<file path="config.mk">
export PLATFORM = ihp-sg13g2
export DESIGN_NAME = instruction_loader_flat
export DESIGN_NICKNAME = d
export VERILOG_FILES = /design/src/rtl/instruction_loader_if.sv /design/src/rtl/instruction_loader.sv /design/src/flat_wrapper.sv
export SDC_FILE = /design/constraint.sdc
export NUM_CORES = 1
export LEC_CHECK = 0
export ABC_AREA = 1
export BUFFER_PORTS_ARGS = -buffer_cell sg13g2_buf_2
export CORE_UTILIZATION = 30
export DETAILED_ROUTE_END_ITERATION = 8
export GPL_ROUTABILITY_DRIVEN = 0
export GPL_TIMING_DRIVEN = 0
export PLACE_DENSITY_LB_ADDON = 0.3
export SLEW_MARGIN = 20
export SYNTH_ARGS = -nofsm -noshare
export SYNTH_HDL_FRONTEND = slang
export SYNTH_SLANG_ARGS = --single-unit
</file>
<file path="constraint.sdc">
create_clock -name i_clk -period 1.1 [get_ports i_clk]
set_input_delay 0.165 -clock i_clk [delete_from_list [all_inputs] [get_ports i_clk]]
set_output_delay 0.165 -clock i_clk [all_outputs]
set_load 0.02 [all_outputs]
</file>
<file path="src/rtl/instruction_loader_if.sv">
// Byte-stream input and instruction-memory write port of the instruction loader.
// The slave modport is the loader; the master modport is the stream source and memory side.
interface instruction_loader_if;
  logic [7:0]  byteIn;
  logic        byteValid;
  logic        byteReady;
  logic        memWriteEnable;
  logic [31:0] memAddress;
  logic [31:0] memWriteData;

  modport master (
    output byteIn, byteValid,
    input  byteReady, memWriteEnable, memAddress, memWriteData
  );

  modport slave (
    input  byteIn, byteValid,
    output byteReady, memWriteEnable, memAddress, memWriteData
  );
endinterface

</file>
<file path="src/rtl/instruction_loader.sv">
// Loads a framed program image (count, big-endian words, XOR checksum) into instruction memory
// and holds the CPU off while the load is in progress or has failed.
module instruction_loader #(
  parameter int          DEPTH        = 32,
  parameter logic [31:0] BASE_ADDRESS = 32'h0
) (
  input  logic                    i_clk,
  input  logic                    i_rst,
  input  logic                    i_start,
  instruction_loader_if.slave     bus,
  output logic                    o_cpuHold,
  output logic                    o_busy,
  output logic                    o_done,
  output logic                    o_error,
  output logic [$clog2(DEPTH):0]  o_wordsWritten
);

  localparam int W = $clog2(DEPTH) + 1;
  localparam logic [W-1:0] ONE = W'(1);
  localparam logic [8:0]   DEPTH_9 = 9'(DEPTH);

  localparam logic [2:0] IDLE  = 3'd0;
  localparam logic [2:0] COUNT = 3'd1;
  localparam logic [2:0] DATA  = 3'd2;
  localparam logic [2:0] CHECK = 3'd3;
  localparam logic [2:0] DONE  = 3'd4;
  localparam logic [2:0] ERR   = 3'd5;

  logic [2:0]   r_state;
  logic [W-1:0] r_count;
  logic [W-1:0] r_wordsWritten;
  logic [1:0]   r_byteIdx;
  logic [23:0]  r_asm;
  logic [7:0]   r_checksum;
  logic         r_memWriteEnable;
  logic [31:0]  r_memAddress;
  logic [31:0]  r_memWriteData;
  logic         r_cpuHold;
  logic         r_done;
  logic         r_error;

  logic         w_ready;
  logic         w_accept;
  logic         w_countBad;
  logic         w_lastWord;
  logic [31:0]  w_wordOffset;

  assign w_ready      = (r_state == COUNT) || (r_state == DATA) || (r_state == CHECK);
  assign w_accept     = bus.byteValid && w_ready;
  assign w_countBad   = (bus.byteIn == 8'd0) || ({1'b0, bus.byteIn} > DEPTH_9);
  assign w_lastWord   = (r_wordsWritten + ONE) == r_count;
  assign w_wordOffset = {{(30 - W){1'b0}}, r_wordsWritten, 2'b00};

  // Count byte fits the word counter because DEPTH is validated against it first.
  always_ff @(posedge i_clk) begin
    if (i_rst) begin
      r_state          <= IDLE;
      r_count          <= '0;
      r_wordsWritten   <= '0;
      r_byteIdx        <= '0;
      r_asm            <= '0;
      r_checksum       <= '0;
      r_memWriteEnable <= 1'b0;
      r_memAddress     <= BASE_ADDRESS;
      r_memWriteData   <= '0;
      r_cpuHold        <= 1'b0;
      r_done           <= 1'b0;
      r_error          <= 1'b0;
    end else begin
      r_memWriteEnable <= 1'b0;
      case (r_state)
        IDLE, DONE, ERR: begin
          if (i_start) begin
            r_state        <= COUNT;
            r_done         <= 1'b0;
            r_error        <= 1'b0;
            r_wordsWritten <= '0;
            r_checksum     <= '0;
            r_byteIdx      <= '0;
            r_cpuHold      <= 1'b1;
          end
        end
        COUNT: begin
          if (w_accept) begin
            if (w_countBad) begin
              r_state <= ERR;
              r_error <= 1'b1;
            end else begin
              r_count <= bus.byteIn[W-1:0];
              r_state <= DATA;
            end
          end
        end
        DATA: begin
          if (w_accept) begin
            r_asm      <= {r_asm[15:0], bus.byteIn};
            r_checksum <= r_checksum ^ bus.byteIn;
            r_byteIdx  <= r_byteIdx + 2'd1;
            if (r_byteIdx == 2'd3) begin
              r_memWriteEnable <= 1'b1;
              r_memAddress     <= BASE_ADDRESS + w_wordOffset;
              r_memWriteData   <= {r_asm, bus.byteIn};
              r_wordsWritten   <= r_wordsWritten + ONE;
              if (w_lastWord) r_state <= CHECK;
            end
          end
        end
        CHECK: begin
          if (w_accept) begin
            if (bus.byteIn == r_checksum) begin
              r_state   <= DONE;
              r_done    <= 1'b1;
              r_cpuHold <= 1'b0;
            end else begin
              r_state <= ERR;
              r_error <= 1'b1;
            end
          end
        end
        default: r_state <= IDLE;
      endcase
    end
  end

  assign bus.byteReady      = w_ready;
  assign bus.memWriteEnable = r_memWriteEnable;
  assign bus.memAddress     = r_memAddress;
  assign bus.memWriteData   = r_memWriteData;
  assign o_cpuHold          = r_cpuHold;
  assign o_busy             = w_ready;
  assign o_done             = r_done;
  assign o_error            = r_error;
  assign o_wordsWritten     = r_wordsWritten;

endmodule

</file>
<file path="src/flat_wrapper.sv">
// flat-port wrapper written by rule: the top's interface ports become plain ports
module instruction_loader_flat 
#(
  parameter int          DEPTH        = 32,
  parameter logic [31:0] BASE_ADDRESS = 32'h0
)
  (i_clk, i_rst, i_start, o_cpuHold, o_busy, o_done, o_error, o_wordsWritten, bus_byteIn, bus_byteValid, bus_byteReady, bus_memWriteEnable, bus_memAddress, bus_memWriteData);
  instruction_loader_if bus_i ();
  input  logic i_clk;
  input  logic i_rst;
  input  logic i_start;
  output logic o_cpuHold;
  output logic o_busy;
  output logic o_done;
  output logic o_error;
  output logic [$clog2(DEPTH):0] o_wordsWritten;
  input wire logic [$bits(bus_i.byteIn)-1:0] bus_byteIn;
  input wire logic [$bits(bus_i.byteValid)-1:0] bus_byteValid;
  output wire logic [$bits(bus_i.byteReady)-1:0] bus_byteReady;
  output wire logic [$bits(bus_i.memWriteEnable)-1:0] bus_memWriteEnable;
  output wire logic [$bits(bus_i.memAddress)-1:0] bus_memAddress;
  output wire logic [$bits(bus_i.memWriteData)-1:0] bus_memWriteData;
  assign bus_i.byteIn = bus_byteIn;
  assign bus_i.byteValid = bus_byteValid;
  assign bus_byteReady = bus_i.byteReady;
  assign bus_memWriteEnable = bus_i.memWriteEnable;
  assign bus_memAddress = bus_i.memAddress;
  assign bus_memWriteData = bus_i.memWriteData;
  instruction_loader #(.DEPTH(DEPTH), .BASE_ADDRESS(BASE_ADDRESS)) u_core (.i_clk(i_clk), .i_rst(i_rst), .i_start(i_start), .bus(bus_i), .o_cpuHold(o_cpuHold), .o_busy(o_busy), .o_done(o_done), .o_error(o_error), .o_wordsWritten(o_wordsWritten));
endmodule
</file>
==> impl_metrics.ini, run 1 <==
[global_route]
grt_max_degree = 17
grt_pass1_wl_microns = 27710
grt_overflow = 0
grt_pass1_vias = 3987
antenna_found_initial = 0
grt_util_all_layers_pct = 6.461

[worst_setup_path]
timing.critical_path.from_type = register
critPathMaxFanout = 8
critPathSlowestCell = dfrbpq_2
ff2ff_setup_slack_ps = -300
cp_data_arrival_time_ps = 1570
end_kind = register
cpPeakStageDelay_ps = 200
path_cells = inv_4 -> nor3_2 -> inv_2 -> nor2_2 -> buf_8 -> buf_16 -> inv_8 -> nor2_2 -> buf_8 -> inv_8 -> nor2_2 -> inv_4 -> buf_16 -> buf_16 -> buf_16 -> o21ai_1
cp_common_cell = buf_16
crit_type = reg2reg
cp.required_ps = 1270

[sta]
drv_fanout = 1
setup_ws_ps = -301.9
grt_setup_unrepaired = yes
fmax_mhz = 713.3
worstMarginPinSlew_ps = 229.9
setup_viol = 80
slew_violations = 0
finalClockSkew_ps = 17.76
hold_viol = 0
slew_headroom_pct = 90.83
fin_crit_ps = 1402
final.period_utilization_pct = 127.4

[clocking]
numCtsBuffers = 17
cts_root_buf = buf_8
clk_pin_slew_worst_paths_ps = 30
tritoncts = done
clk_latency_ps = 310
cts-hold-fix-buffers = 0
cts.path.max_buffers = 2
ctsHtreeMaxLevel = 4
cts_sinks = 91

[placement]
dpl-instance-area_sq_um = 9386
post-dp-hpwl_microns = 13620
place_ws_ps = -1096
io_buffers = 60

[yosys]
synth-seq-area-share_pct = 57.35
ys_types = 26
synth.area.top_cells = dfrbpq_1 (57%), o21ai_1 (9.0%), a21oi_1 (7.7%)
yosys.cell_count.top_type = dfrbpq_1
post_synth.cell_area_avg_sq_um = 15.93
synthTopCellsByCount = dfrbpq_1 (91), o21ai_1 (77), a21oi_1 (66)
synth_top_area_cell = dfrbpq_1
netlist_area_sq_um = 7773
yosysTopAreaCellShare_pct = 57.35
synthCells = 488
yosysWarnings = 1
synthFlopType = dfrbpq_1
ys_ff_latch = 91

[routing]
wl_metal3_microns = 7905
dr.pass1.iters = 4
wl_metal4_microns = 446
drc = 0
route.antenna.remaining_nets = 0
top_layer = Metal5
via_count = 3866
routed_wirelength_microns = 18320
drt-metal2-wl_microns = 9952
wl_per_cell_microns = 24.23
first_iter_violations = 180
viasPerCell = 5.114

[outcome]
status = finished, violations left
failed_checks = fanout limit, setup timing

[power_and_ir_drop]
vdd.ir_drop.worst_mv = 10.65
power_leakage_nw = 959.6
p_per_area_nw_per_um2 = 858.0

[final_layout]
fin_nets = 756
syn_to_final_growth_pct = 46.83
seq_area_sq_um = 4469
num_antenna_cells = 0
drive_gt1_share_pct = 22.35
fillers = 1524
multiInputGateArea_sq_um = 2605
final_cell_area_sq_um = 11410

[floorplanning]
rows = 42
start_util_pct = 30.54
die_h_microns = 196.0
coreArea_sq_um = 25450
floorplan.die_area_sq_um = 38400
tap_cells = 0
die_w_microns = 196.0
ios = 88

[run]
cap_violations = 0

[hold_path]
hold_class = in2reg
[worst max-delay path, delay by kind of cell (launching register included)]
| family | cells | cell delay [ps] |
|---|---|---|
| AND/OR/NAND/NOR | 4 | 330 |
| flip-flops | 1 | 200 |
| AO/OA/AOI/OAI | 1 | 90 |
| buffers and inverters | 11 | 660 |
[cells by family after synthesis]
| logic type | Yosys count | synth area share (%) |
|---|---|---|
| compound gates | 145 | 16.99 |
| flops | 91 | 57.35 |
| xor+xnor | 10 | 1.867 |
| buf+inv | 115 | 10.32 |
| other cells | 2 | 0.1867 |
| simple gates | 125 | 13.28 |
[final timing paths]
path / end / depth (start not counted) / start
worst max-delay path: u_core.bus.memWriteData[6]$_SDFFE_PP0P_ / 16 / u_core.r_state[1]$_SDFFE_PP0P_
worst min register to register: u_core.o_error$_SDFFE_PP0P_ / 2 / u_core.o_error$_SDFFE_PP0P_
worst min-delay path: u_core.r_asm[6]$_SDFFE_PP0P_ / 3 / bus_byteIn[6]
worst max register to register: u_core.bus.memWriteData[6]$_SDFFE_PP0P_ / 16 / u_core.r_state[1]$_SDFFE_PP0P_
[report_power, final]
part           switching, mW  internal [mW]  total, mW
Clock                   1.08           2.28       3.36
Combinational          0.826          0.710       1.54
Sequential            0.0894           4.81       4.90
Total                   1.99           7.80       9.79
[flip-flops by register name, indices dropped and copies added (netlist names)]
register	flops
u_core.bus.memAddress	6
u_core.o_error	1
u_core.bus.memWriteData	32
u_core.o_done	1
u_core.bus.memWriteEnable	1
u_core.r_checksum	8
u_core.r_byteIdx	2
u_core.r_state	3
u_core.r_asm	24
u_core.o_cpuHold	1
u_core.o_wordsWritten	6
u_core.r_count	6
[metal layers]
layer	track usage, %	vias up
Metal1	-	2069
Metal2	16.56	1705
Metal3	10.01	85
Metal4	0	7
Metal5	0	-
[placed cells by master (no fill, tap or decap), drive strengths merged]
cell type  instances
a21o               1
a21oi             66
a22oi              1
buf              200
dfrbpq            91
inv               68
nand2             55
nand2b             6
nand3             29
nand3b             1
nand4              6
nor2              21
nor2b              2
nor3               5
o21ai             77
tiehi             91
tielo             26
xnor2              5
xor2               5
[through the flow]
step / hold slack, ps / cells / total power [mW] / setup TNS [ps] / utilization, %
4_1_cts: 96.50 / 743 / 9.634 / -13500 / 43.19
2_1_floorplan: 267.5 / 603 / 5.621 / -723.0 / -
6_report: 104.8 / 756 / 9.792 / -15900 / 44.84
5_1_grt: 82.34 / 756 / 10.14 / -20430 / 44.84
3_5_place_dp: 286.4 / 689 / 5.933 / -52730 / 36.88
3_3_place_gp: 279.5 / 663 / 5.871 / -12620 / 36.13
[layout make-up]
type	instances	area share, %
Buffer	50	5.231
Clock buffer	26	7.138
Clock inverter	5	0.2385
Inverter	63	3.402
Multi-Input combinational cell	280	22.83
Sequential cell	91	39.16
Tie cell	117	7.440
Timing Repair Buffer	124	14.56
[repair_timing]
item	in CTS	in global routing
setup endpoints to repair	91	89
resized for setup	93	43
pin swaps	6	16
setup buffers	29	22
Note: power is estimated with default switching activity, not from simulation.
==> run 2: changes to the inputs <==
PLACE_DENSITY = 0.61   (was not set)
PLACE_DENSITY_LB_ADDON = not set   (was 0.3)
==> run 2 against run 1 <==
The run still ends with fanout limit, setup timing unresolved. Maximum frequency grew 1.8%. Register-to-register slack improved by 20 ps. Cell area rose by 1.9%. Critical path depth is 1 lower. Non-clock buffer count grew 14. Critical endpoint unchanged. Hold slack got worse by 11 ps. Via count up 0.18%. Flip-flop and latch count did not move. Clock-buffer cell count is 1 higher. First-iteration DRC count is 24% higher. Clock power barely moved. Core utilization increased by 0.86 points.
==> impl_metrics.ini, run 2 (synthesis results as in run 1) <==
[sta]
hold_ws_ps = 94.22
worstMarginPinSlew_ps = 231.0
grt_setup_unrepaired = yes
finalClockSkew_ps = 4.278
hold_viol = 0
final.period_utilization_pct = 125.2
fin_tns_setup_ps = -16510
slew_headroom_pct = 90.79
setup_ws_ps = -277.4
fin_crit_ps = 1377
setup_viol = 86
fmax_mhz = 726.0
drv_fanout = 1
slew_violations = 0

[placement]
io_buffers = 60
place_ws_ps = -1090
dpl.cell_count = 689
dpl-instance-area_sq_um = 9386
post-dp-hpwl_microns = 12810

[global_route]
grtUsagemetal3_pct = 9.916
antenna_found_initial = 0
grt_max_degree = 17
grt_overflow = 0
grt_pass1_wl_microns = 26550
metal4_usage_pct = 0
grt_pass1_vias = 3908
top_usage_layer = Metal2
grt_use_metal2_pct = 15.38
grt_util_all_layers_pct = 6.178

[final_layout]
instances_no_fill = 771
final_cell_mix = tiehi (91), dfrbpq_1 (86), buf_1 (83)
final_cell_area_sq_um = 11630
fillers = 1515
syn_to_final_growth_pct = 49.65
num_antenna_cells = 0
fin_util_pct = 45.70
fin_nets = 770
layout_commonest_cell = tiehi
drive_gt1_share_pct = 23.48
largest_reg_flops = 32

[outcome]
status = finished, violations left
failed_checks = fanout limit, setup timing

[run]
cap_violations = 0

[routing]
viasPerCell = 5.023
via_count = 3873
wl_per_cell_microns = 23.10
route.antenna.remaining_nets = 0
first_iter_violations = 224
routed_wirelength_microns = 17810
dr.pass1.iters = 4
drc = 0

[floorplanning]
die_w_microns = 196.0
tap_cells = 0
start_util_pct = 30.54
floorplan.die_area_sq_um = 38400
rows = 42
ios = 88
coreArea_sq_um = 25450
die_h_microns = 196.0

[power_and_ir_drop]
power.total_mw = 9.840
power_leakage_nw = 949.7
vdd.ir_drop.worst_mv = 16.47
p_per_area_nw_per_um2 = 845.9

[clocking]
cts_sinks = 91
clk_latency_ps = 300
tritoncts = done
numCtsBuffers = 17
cts.path.max_buffers = 2
clk_pin_slew_worst_paths_ps = 30
cts_root_buf = buf_8
ctsHtreeMaxLevel = 4

[worst_setup_path]
cp_data_arrival_time_ps = 1540
critPathMaxFanout = 8
cp.required_ps = 1260
crit_type = reg2reg
end_kind = register
timing.critical_path.from_type = register

[hold_path]
hold_class = in2reg
[run 2: cell count changes in the layout (fill, tap and decap cells not counted), sizes merged]
cell	before	now
buf	200	215
[run 2: layout make-up]
class                      count  area, sq um  share of cell area, %
sequential                    91         4467                  38.40
multi-input combinational    280         2636                  22.66
timing repair buffer         138         1805                  15.52
tie                          117        849.1                  7.300
clock buffer                  27        821.9                  7.066
buffer                        50        640.5                  5.506
inverter                      63        384.7                  3.307
clock inverter                 5        27.22                 0.2340
[run 2: repair_timing]
action                     CTS  global route
resized for setup           81            70
hold buffers                 0             0
hold endpoints to repair     0             0
pin swaps                   12            18
setup buffers               48            26
setup endpoints to repair   91            90
[run 2: worst paths after layout]
kind / end / startpoint / cells after the start / slack [ps]
max: u_core.bus.memWriteData[6]$_SDFFE_PP0P_ / u_core.r_state[2]$_SDFFE_PP0P_ / 15 / -280
min: u_core.r_asm[7]$_SDFFE_PP0P_ / bus_byteIn[7] / 3 / 90
max reg2reg: u_core.bus.memWriteData[6]$_SDFFE_PP0P_ / u_core.r_state[2]$_SDFFE_PP0P_ / 15 / -280
min reg2reg: u_core.bus.memWriteData[28]$_SDFFE_PP0P_ / u_core.r_asm[20]$_SDFFE_PP0P_ / 2 / 290
[run 2: worst max-delay path, cell delays in order, from the launching register on]
cell      delay (ps)
dfrbpq_2         190
nor3_2           130
inv_2             50
nor2_2            70
buf_8             90
buf_16            70
inv_8             20
nor2_2            70
buf_8            100
inv_8             20
nor2_2            80
inv_4             50
buf_16            80
buf_16            70
buf_16            70
o21ai_1           90
[run 2: routing by layer]
metal	share of wire, %	routed length (microns)
Metal3	44	7862
Metal4	2.9	518
Metal2	53	9427
Metal5	0	0
[run 2: power by group]
| part | switching (mW) | internal, mW |
|---|---|---|
| Clock | 1.06 | 2.29 |
| Sequential | 0.0838 | 4.80 |
| Combinational | 0.837 | 0.762 |
| Total | 1.98 | 7.86 |
==> run 3: changes to the inputs <==
CORE_ASPECT_RATIO = 0.8   (was not set)
==> run 3 against run 2 <==
The run still ends with fanout limit, setup timing unresolved. Critical path depth up 1. Largest power group unchanged. Core utilization up 0.96 points. Combinational power about the same. Cell count up 1.2%. Hold slack worse by 16 ps. Cell area up 0.72%. Sequential power about the same. Clock-buffer cell count unchanged. Flip-flop and latch count unchanged. Routed wire length up 3.5%. Global-route usage up 0.30 points. First-iteration DRC count down 21%.
==> impl_metrics.ini, run 3 (synthesis results as in run 1) <==
[floorplanning]
die_h_microns = 179.0
tap_cells = 0
ios = 88
rows = 37
die_w_microns = 215.0
floorplan.die_area_sq_um = 38470
start_util_pct = 30.96
coreArea_sq_um = 25110

[routing]
routed_wirelength_microns = 18430
first_iter_violations = 176
route.antenna.remaining_nets = 0
drt-metal2-wl_microns = 9582
wl_metal3_microns = 8531
wl_per_cell_microns = 23.63
dr.pass1.iters = 4
via_count = 3838
top_layer = Metal4
drc = 0
wl_metal4_microns = 315
viasPerCell = 4.921

[outcome]
failed_checks = fanout limit, setup timing
status = finished, violations left

[hold_path]
hold_class = in2reg

[power_and_ir_drop]
vdd.ir_drop.worst_mv = 16.86
p_per_area_nw_per_um2 = 843.1
power_leakage_nw = 920.8

[clocking]
clk_latency_ps = 300
tritoncts = done
cts.path.max_buffers = 2
numCtsBuffers = 17
clk_pin_slew_worst_paths_ps = 30
cts-hold-fix-buffers = 0
cts_root_buf = buf_8
ctsHtreeMaxLevel = 4
cts_sinks = 91

[sta]
setup_viol = 87
fmax_mhz = 713.1
fin_tns_setup_ps = -14060
fin_crit_ps = 1402
drv_fanout = 1
final.period_utilization_pct = 127.5
setup_ws_ps = -302.3
slew_violations = 0
finalClockSkew_ps = 5.902
hold_viol = 0
hold_ws_ps = 78.24
slew_headroom_pct = 90.41
worstMarginPinSlew_ps = 240.6
grt_setup_unrepaired = yes

[worst_setup_path]
timing.critical_path.from_type = register
critPathMaxFanout = 8
crit_type = reg2reg
end_kind = register
cp.required_ps = 1270
cp_data_arrival_time_ps = 1570

[final_layout]
fin_util_pct = 46.66
num_antenna_cells = 0
drive_gt1_share_pct = 24.10
final_cell_mix = buf_1 (96), tiehi (91), dfrbpq_1 (85)
syn_to_final_growth_pct = 50.72
fin_nets = 779
seq_area_sq_um = 4469
largest_reg_flops = 32
multiInputGateArea_sq_um = 2674
layout_commonest_cell = buf_1
fillers = 1496

[placement]
io_buffers = 60
place_ws_ps = -1098
post-dp-hpwl_microns = 13280

[global_route]
grt_pass1_vias = 4012
grt_pass1_wl_microns = 27580
grt_max_degree = 17
grt_util_all_layers_pct = 6.481
grt_overflow = 0
antenna_found_initial = 0

[run]
cap_violations = 0
[run 3: cell types whose count changed in the layout (fill, tap and decap cells not counted), moves of 4 or more]
cell / delta
nand2_2: +5
buf_1: +13
a21oi_1: -5
buf_2: -4
a21oi_2: +5
nand2_1: -5
[run 3: worst paths after layout]
kind                                                      from                                  endpoint  slack, ps  cells past startpoint
worst min register to register   u_core.r_asm[20]$_SDFFE_PP0P_  u_core.bus.memWriteData[28]$_SDFFE_PP0P_        290                      2
worst max-delay path            u_core.r_state[1]$_SDFFE_PP0P_     u_core.o_wordsWritten[5]$_SDFFE_PP0P_       -300                     16
worst max register to register  u_core.r_state[1]$_SDFFE_PP0P_     u_core.o_wordsWritten[5]$_SDFFE_PP0P_       -300                     16
worst min-delay path                                     i_rst            u_core.r_state[2]$_SDFFE_PP0P_         80                      2
[run 3: final cells by class]
| cell class | instances | area share [%] |
|---|---|---|
| buffer | 49 | 5.266 |
| clock buffer | 27 | 7.016 |
| clock inverter | 5 | 0.2323 |
| inverter | 63 | 3.237 |
| multi-input combinational | 280 | 22.83 |
| sequential | 91 | 38.14 |
| tie | 117 | 7.248 |
| timing repair buffer | 148 | 16.03 |
[run 3: timing repair]
item / CTS / global route
setup endpoints to repair: 91 / 91
setup buffers: 66 / 25
hold endpoints to repair: 0 / 0
gates resized for setup: 110 / 49
pin swaps: 20 / 28
[run 3: report_power, final]
part           switching (mW)  internal, mW
registers              0.0876          4.81
logic                   0.861         0.759
clock network            1.07          2.29
[run 3: worst max-delay path: stages, from the launching register on]
cell and delay, ps:
dfrbpq_2 200, inv_4 30, nor3_2 110, inv_2 60, nor2_2 60, buf_8 80
buf_16 70, inv_8 20, nor2_2 60, buf_8 90, buf_8 80, buf_8 70
buf_8 60, buf_8 70, buf_16 70, nand4_1 80, o21ai_1 50
[run 3: metrics by stage]
| step | total power, mW | instance area, sq um | std cells |
|---|---|---|---|
| CTS | 9.790 | 11340 | 767 |
| finish | 9.877 | 11720 | 780 |
| floorplan | 5.621 | 8653 | 603 |
| global placement | 5.887 | 9197 | 663 |
| global route | 10.24 | 11720 | 780 |
| detailed placement | 5.929 | 9386 | 689 |
[run 3: layer usage]
| layer | vias up | GRT usage [%] |
|---|---|---|
| Metal5 | - | 0 |
| Metal2 | 1672 | 15.09 |
| Metal4 | 0 | 0 |
| Metal3 | 55 | 11.20 |
| Metal1 | 2111 | - |
